**src/rtl/key_logic_pkg.sv**
```systemverilog
// key_logic_pkg
// Shared constants for the key_logic block: Avalon-MM register word
// addresses, CTRL bit positions and the CTRL reset value.
package key_logic_pkg;

  // Register word addresses
  localparam logic [1:0] ADDR_DATA = 2'd0;
  localparam logic [1:0] ADDR_EDGE = 2'd1;
  localparam logic [1:0] ADDR_MASK = 2'd2;
  localparam logic [1:0] ADDR_CTRL = 2'd3;

  // CTRL register layout
  localparam int CTRL_W    = 3;
  localparam int CTRL_EN   = 0;
  localparam int CTRL_POL  = 1;
  localparam int CTRL_BOTH = 2;

  // Block comes out of reset enabled, falling-edge events only
  localparam logic [CTRL_W-1:0] CTRL_RESET = 3'b001;

endpackage

```
**src/rtl/key_logic_debounce.sv**
```systemverilog
// key_debounce
// One key channel: 2-FF synchronizer, stability counter and debounced
// level flop.
//   clk_i   : clock
//   rst_ni  : asynchronous active-low reset
//   key_i   : raw asynchronous pin (idle high)
//   en_i    : 0 holds the counter at zero and freezes the level
//   level_o : debounced level
//   chg_o   : combinational pulse, high in the cycle whose edge updates level_o
module key_debounce #(
  parameter int DEBOUNCE_CYCLES = 50000
) (
  input  logic clk_i,
  input  logic rst_ni,
  input  logic key_i,
  input  logic en_i,
  output logic level_o,
  output logic chg_o
);

  localparam int CNT_W = $clog2(DEBOUNCE_CYCLES);
  localparam logic [CNT_W-1:0] CNT_MAX = CNT_W'(DEBOUNCE_CYCLES - 1);

  logic [1:0]       sync_q;
  logic             level_q, level_d;
  logic [CNT_W-1:0] cnt_q, cnt_d;
  logic             mismatch;
  logic             accept;

  assign mismatch = sync_q[1] ^ level_q;
  // The level is accepted on the edge where the counter already sits at
  // its terminal value, so a clean transition needs DEBOUNCE_CYCLES
  // consecutive mismatching synced samples.
  assign accept   = en_i & mismatch & (cnt_q == CNT_MAX);

  always_comb begin
    cnt_d   = cnt_q;
    level_d = level_q;
    if (!en_i || !mismatch) begin
      cnt_d = '0;
    end else if (cnt_q == CNT_MAX) begin
      cnt_d   = '0;
      level_d = sync_q[1];
    end else begin
      cnt_d = cnt_q + 1'b1;
    end
  end

  // Synchronizer and level reset to idle-high so reset release never
  // looks like a key release/press.
  always_ff @(posedge clk_i or negedge rst_ni) begin
    if (!rst_ni) begin
      sync_q  <= 2'b11;
      level_q <= 1'b1;
      cnt_q   <= '0;
    end else begin
      sync_q  <= {sync_q[0], key_i};
      level_q <= level_d;
      cnt_q   <= cnt_d;
    end
  end

  assign level_o = level_q;
  assign chg_o   = accept;

endmodule

```
**src/rtl/key_logic.sv**
```systemverilog
// key_logic
// Debounced key input peripheral with Avalon-MM slave and level interrupt.
//   csi_clk       : clock
//   rsi_reset_n   : asynchronous active-low reset
//   coe_key       : WIDTH asynchronous key pins, active-low, idle high
//   avs_address   : register word (0 DATA, 1 EDGE, 2 MASK, 3 CTRL)
//   avs_read      : read strobe, data returned the following clock
//   avs_write     : write strobe, no wait states
//   avs_writedata : write data
//   avs_readdata  : registered read data, held between reads
//   ins_irq       : registered OR of EDGE & MASK
module key_logic
  import key_logic_pkg::*;
#(
  parameter int WIDTH           = 4,
  parameter int DEBOUNCE_CYCLES = 50000
) (
  input  logic             csi_clk,
  input  logic             rsi_reset_n,
  input  logic [WIDTH-1:0] coe_key,
  input  logic [1:0]       avs_address,
  input  logic             avs_read,
  input  logic             avs_write,
  input  logic [31:0]      avs_writedata,
  output logic [31:0]      avs_readdata,
  output logic             ins_irq
);

  logic [WIDTH-1:0]  lvl;
  logic [WIDTH-1:0]  chg;
  logic [WIDTH-1:0]  evt;
  logic [WIDTH-1:0]  clr;
  logic [WIDTH-1:0]  edge_q, edge_d;
  logic [WIDTH-1:0]  mask_q, mask_d;
  logic [CTRL_W-1:0] ctrl_q, ctrl_d;
  logic [31:0]       rdata_q, rdata_d;
  logic              irq_q, irq_d;
  logic              en, pol, both;
  logic              unused_wdata;

  assign en   = ctrl_q[CTRL_EN];
  assign pol  = ctrl_q[CTRL_POL];
  assign both = ctrl_q[CTRL_BOTH];

  // Upper write-data bits have no register behind them.
  assign unused_wdata = ^avs_writedata;

  for (genvar i = 0; i < WIDTH; i++) begin : g_key
    key_debounce #(
      .DEBOUNCE_CYCLES(DEBOUNCE_CYCLES)
    ) u_deb (
      .clk_i  (csi_clk),
      .rst_ni (rsi_reset_n),
      .key_i  (coe_key[i]),
      .en_i   (en),
      .level_o(lvl[i]),
      .chg_o  (chg[i])
    );
  end

  // chg is only high with en set, so events are suppressed while disabled.
  // lvl still holds the old value while chg is high: old 1 means falling.
  always_comb begin
    if (both) begin
      evt = chg;
    end else if (pol) begin
      evt = chg & ~lvl;
    end else begin
      evt = chg & lvl;
    end
  end

  always_comb begin
    clr    = '0;
    mask_d = mask_q;
    ctrl_d = ctrl_q;
    if (avs_write) begin
      case (avs_address)
        ADDR_EDGE: clr    = avs_writedata[WIDTH-1:0];
        ADDR_MASK: mask_d = avs_writedata[WIDTH-1:0];
        ADDR_CTRL: ctrl_d = avs_writedata[CTRL_W-1:0];
        default:   ;
      endcase
    end
    // A new event beats a simultaneous write-1-to-clear.
    edge_d = (edge_q & ~clr) | evt;
  end

  always_comb begin
    rdata_d = rdata_q;
    if (avs_read) begin
      rdata_d = '0;
      case (avs_address)
        ADDR_DATA: rdata_d[WIDTH-1:0]  = lvl;
        ADDR_EDGE: rdata_d[WIDTH-1:0]  = edge_q;
        ADDR_MASK: rdata_d[WIDTH-1:0]  = mask_q;
        default:   rdata_d[CTRL_W-1:0] = ctrl_q;
      endcase
    end
  end

  assign irq_d = |(edge_q & mask_q);

  always_ff @(posedge csi_clk or negedge rsi_reset_n) begin
    if (!rsi_reset_n) begin
      edge_q  <= '0;
      mask_q  <= '0;
      ctrl_q  <= CTRL_RESET;
      rdata_q <= '0;
      irq_q   <= 1'b0;
    end else begin
      edge_q  <= edge_d;
      mask_q  <= mask_d;
      ctrl_q  <= ctrl_d;
      rdata_q <= rdata_d;
      irq_q   <= irq_d;
    end
  end

  assign avs_readdata = rdata_q;
  assign ins_irq      = irq_q;

endmodule

```
**config.mk**
```make
export PLATFORM = ihp-sg13g2
export DESIGN_NAME = key_logic
export DESIGN_NICKNAME = d
export VERILOG_FILES = /design/src/rtl/key_logic_pkg.sv /design/src/rtl/key_logic_debounce.sv /design/src/rtl/key_logic.sv
export SDC_FILE = /design/constraint.sdc
export NUM_CORES = 1
export LEC_CHECK = 0
export BUFFER_PORTS_ARGS = -buffer_cell sg13g2_buf_2
export CORE_ASPECT_RATIO = 1.2
export CORE_MARGIN = 22
export CORE_UTILIZATION = 47
export CTS_BUF_LIST = sg13g2_buf_4 sg13g2_buf_8 sg13g2_buf_16
export DETAILED_ROUTE_END_ITERATION = 16
export GPL_TIMING_DRIVEN = 1
export PLACE_DENSITY = 0.72
export SLEW_MARGIN = 5
export SYNTH_ARGS = -nofsm -noshare
export SYNTH_HDL_FRONTEND = slang
export SYNTH_SLANG_ARGS = --single-unit
export TNS_END_PERCENT = 100
```
**constraint.sdc**
```tcl
create_clock -name csi_clk -period 1.1 [get_ports csi_clk]
set_input_delay 0.275 -clock csi_clk [delete_from_list [all_inputs] [get_ports csi_clk]]
set_output_delay 0.275 -clock csi_clk [all_outputs]
set_load 0.03 [all_outputs]
```
Word-level counts from Yosys, hierarchy flattened --
Cells that the tools add are included. Widths: inputs -> output; s select.
Cells by class: add/sub/neg operators 4, equality and inequality tests 7, mux-type cells 14, bitwise gates (word level) 23, reduce and logical (&&, ||, !) cells 17
Operator list (count):
- $mux 16 | 8
- $add 16x1->16 const B | 4
- $eq 16x16->1 const B | 4
- $and 4x4->4 | 4
- $mux 4 | 4
- $reduce_and 2->1 | 6
- $pmux 3 s3 | 1
- $and 1x1->1 | 8
- $not 4->4 | 2
- $logic_not 1->1 | 5
- $eq 2x2->1 const B | 2
- $logic_or 1x1->1 | 4
- $not 1->1 | 4
- $or 4x4->4 | 1
- $reduce_or 4->1 | 1
- $xor 1x1->1 | 4
- $pmux 1 s3 | 1
- $eq 2x1->1 const B | 1
- $logic_not 2->1 | 1
Storage, ports and cells: register bits after elaboration 92, input bits 42, output and inout port bits 33, word-level logic and storage cells 82

Depth between registers and ports, before layout --
depth in word-level cells 7, mapped depth 7, gate-level depth less buffers 4

Modules after synthesis --
From an unflattened synthesis, not the netlist that was laid out.
Second synthesis, totals: cells, all modules 470, area, all modules 8366.0 sq um
Modules (own cells, without submodules):
- key_debounce at g_key[1].u_deb ... | instances 3, cells an instance 89, area each 1658.4 sq um, sequential area each 930.8 sq um
- key_logic | instances 1, cells an instance 110, area each 1710.8 sq um, sequential area each 783.8 sq um
- key_debounce at g_key[0].u_deb | instances 1, cells an instance 93, area each 1680.1 sq um, sequential area each 930.8 sq um

Worst setup path after synthesis --
OpenSTA, ideal clock, no wires.
kind reg-to-reg, start reg g_key[3].u_deb.cnt_q[0], end reg g_key[3].u_deb.level_q, library setup time 0.122 ns, data arrival time 0.979 ns, data required time 0.978 ns, path slack 0.000 ns, stages on the path, launching flop included 7, buffers on the path 2, clock period less this slack 1.100 ns, cells stage by stage dfrbpq_1 > buf_8 > and4_1 > buf_2 > nand4_1 > nor3_1 > mux2_1
On the way: word-level cells in the longest chain between the ends 2
RTL lines:
- start: declaration | line key_logic_debounce.sv:26 | logic [CNT_W-1:0] cnt_q, cnt_d;
- start signal: assignment | line key_logic_debounce.sv:59 | cnt_q <= cnt_d;
- $eq 16x16->1 | line key_logic_debounce.sv:41 | end else if (cnt_q == CNT_MAX) begin
- $reduce_and 2->1 (no source line)
- end signal: assignment | line key_logic_debounce.sv:58 | level_q <= level_d;
- end: declaration | line key_logic_debounce.sv:25 | logic level_q, level_d;
No other way between the ends. A chain may end at the register's enable or synchronous reset.

Final worst setup path --
start reg g_key[3].u_deb.cnt_q[2], end reg g_key[3].u_deb.level_q
The elaborated chain is that of the path after synthesis.

==> flow_summary.yaml <==
timing:
  relSlewSlack_pct: 89.60
  skew_ns: 0.006052
  min_period_ns: 1.051
  hold_viol: 0
  finalSetupViolCount: 0
  worstMarginPinSlew_ns: 0.2607
  period_share_pct: 95.58
  drv_fanout: 1
  hold_ws_ns: 0.08445
  fmax_ghz: 0.9511
  finalSetupTns_ns: 0
  final_max_slew_viol_count: 0
outcome:
  violations: "max-fanout violations"
  status: "complete, but fails checks"
routing:
  routed_wirelength_mm: 12.59
  routed_via_density: 5.923
  num_vias: 3299
  wl_metal3_mm: 5.331
  metal2Wirelength_mm: 7.033
  postRouteAntennaNets: 0
  first_pass_iters: 4
  drt_iter0_drc: 168
  drcViolationCount: 0
  wl_per_cell_um: 22.60
  route.metal4.wl_um: 220
run:
  drv_cap: 0
placed_design:
  place_area_mm2: 0.008727
  dp.final_hpwl_mm: 9.056
  io_buffers: 18
  gp_congestion: 0.5407
floorplanning:
  num_io_pins: 75
  die_x_um: 166.4
  start_util_pct: 48.23
  die-area_mm2: 0.03175
  core-area_mm2: 0.01751
  die_y_um: 190.9
  tapcell.inserted: 0
  rows: 38
cells_and_area:
  utilization_pct: 55.43
  fin_nets: 597
  final_common_cell: "dfrbpq_1"
  layout_common_cells: "dfrbpq_1, nor2_1, buf_1"
  antenna_cells: 0
  drive_gt1_share_pct: 11.85
  multi_input_area_mm2: 0.003362
  nFillCells: 897
  postLayoutCellArea_mm2: 0.009707
  areaGrowthSynthToFinish_pct: 14.93
  seq_area_mm2: 0.004512
setup_path:
  startpoint_type: "flip-flop"
  arrival_ns: 1.23
  cp-end-kind: "flip-flop"
  crit_chain: "and4_1 -> nand4_1 -> buf_1 -> nor3_2 -> mux2_1"
  critPathKind: "flip-flop to flip-flop"
  crit_slowest_cell: "dfrbpq_1"
  reg2regPathDepth: 5
  required_ns: 1.28
  critPathMaxStageDelay_ns: 0.21
  crit_fanout: 4
clock_tree:
  cts_buffers: 17
  clockRootBuffer: "buf_8"
  cts_max_level: 4
  cts_tree: "done"
  clk_latency_ns: 0.30
  clockBufferDepth: 2
  clock_sinks: 92
  clkSlewWorstSetupHoldPaths_ns: 0.03
yosys:
  yosysSeqAreaShare_pct: 53.36
  netlist_instances: 477
  ys_dominant_reg_cell: "dfrbpq_1"
  syn_avg_cell_area_um2: 17.71
  syn-cell-area_mm2: 0.008446
  synth-seq-cells: 92
  ys_warn_count: 1
  ys_types: 31
pwr:
  p_per_area_mw_per_mm2: 864.0
  irDropWorstVdd_mv: 15.94
  power.leakage_nw: 547.2
hold_path:
  min_path_cells: 2
  hold_class: "primary input to flip-flop"
global_route:
  grt_first_pass_wirelength_mm: 19.81
  grt_start_max_net_pins: 17
  grtUsagemetal2_pct: 14.21
  gr-max-usage-layer: "Metal2"
  gr-usage-metal3_pct: 8.181
  use_metal4_pct: 0
  antenna_found_initial: 0
  grt_pass1_vias: 3305
  grt_use_total_pct: 5.407
  overflow: 0
-- path summary, 6_finish.rpt --
kind	from	to	slack, ns
max	g_key[3].u_deb.cnt_q[2]	g_key[3].u_deb.level_o	0.05
min	coe_key[2]	g_key[2].u_deb.sync_q[0]	0.08
max reg2reg	g_key[3].u_deb.cnt_q[2]	g_key[3].u_deb.level_o	0.05
min reg2reg	g_key[1].u_deb.sync_q[0]	g_key[1].u_deb.sync_q[1]	0.19
max in group asynchronous	rsi_reset_n	mask_q[3]	0.51
min in group asynchronous	rsi_reset_n	g_key[0].u_deb.cnt_q[12]	0.21
-- area by class of cell --
cell class / count / share of cell area [%]
Sequential cell: 92 / 46.49
Multi-Input combinational cell: 304 / 34.64
Timing Repair Buffer: 93 / 7.776
Clock buffer: 17 / 7.720
Tie cell: 28 / 2.093
Inverter: 19 / 1.065
Clock inverter: 4 / 0.2243
-- flip-flops by register name, summed over array words and instances (netlist names) --
name and count:
edge_q 4, g_key.u_deb.sync_q 8, avs_readdata 4, mask_q 4, g_key.u_deb.cnt_q 64, ins_irq 1
ctrl_q 3, g_key.u_deb.level_o 4
-- cells by family after synthesis --
kind of cell | synth area share, %
other | 0.08593
xor gates and xnor gates | 10.66
muxes | 4.146
and+or+nand+nor | 20.97
buffers and inverters | 7.326
DFF | 53.36
AOI/OAI and AO/OA | 3.457
-- worst max-delay path: cells and delay by family, from the launching register on --
| kind | cells | cell delay (ns) |
|---|---|---|
| flops | 1 | 0.21 |
| simple gates | 3 | 0.44 |
| mux | 1 | 0.18 |
| buf+inv | 1 | 0.11 |
-- layer usage --
metal | up-vias | part of all wire (%)
Metal3 | 46 | 42
Metal5 | - | 0
Metal2 | 1491 | 56
Metal4 | 0 | 1.7
Metal1 | 1762 | -
-- where the power goes --
part	internal, mW	switching, mW	total [mW]
combinational	0.180	0.293	0.473
sequential	4.69	0.0643	4.75
clock	2.18	0.977	3.16
-- cell usage after synthesis (all sizes together) (10+ instances only) --
| cell | n | area [µm²] |
|---|---|---|
| nand3 | 20 | 181.4 |
| inv | 19 | 103.4 |
| xor2 | 29 | 420.9 |
| nor2 | 70 | 508.0 |
| nand4 | 21 | 228.6 |
| nand2 | 21 | 152.4 |
| and2 | 10 | 90.72 |
| nor4 | 13 | 141.5 |
| o21ai | 12 | 108.9 |
| dfrbpq | 92 | 4507 |
| mux2 | 13 | 235.9 |
| xnor2 | 33 | 479.0 |
| buf | 61 | 515.3 |
| a21oi | 11 | 99.79 |
-- stage by stage --
step,instances,worst slack (ns),total power [mW]
CTS,539,0.01528,8.442
global route,557,-0.03746,8.624
finish,557,0.04858,8.387
global placement,518,0.04916,5.241
detailed placement,518,0.02853,5.253
floorplan,504,0.01621,5.120
-- timing repair --
action,4_1_cts,5_1_grt
resized for setup,0,14
hold buffers,0,0
setup buffers,0,18
hold endpoints to repair,0,0
endpoints found under the setup margin,0,37
No activity file was read; power rests on OpenSTA's default activity.
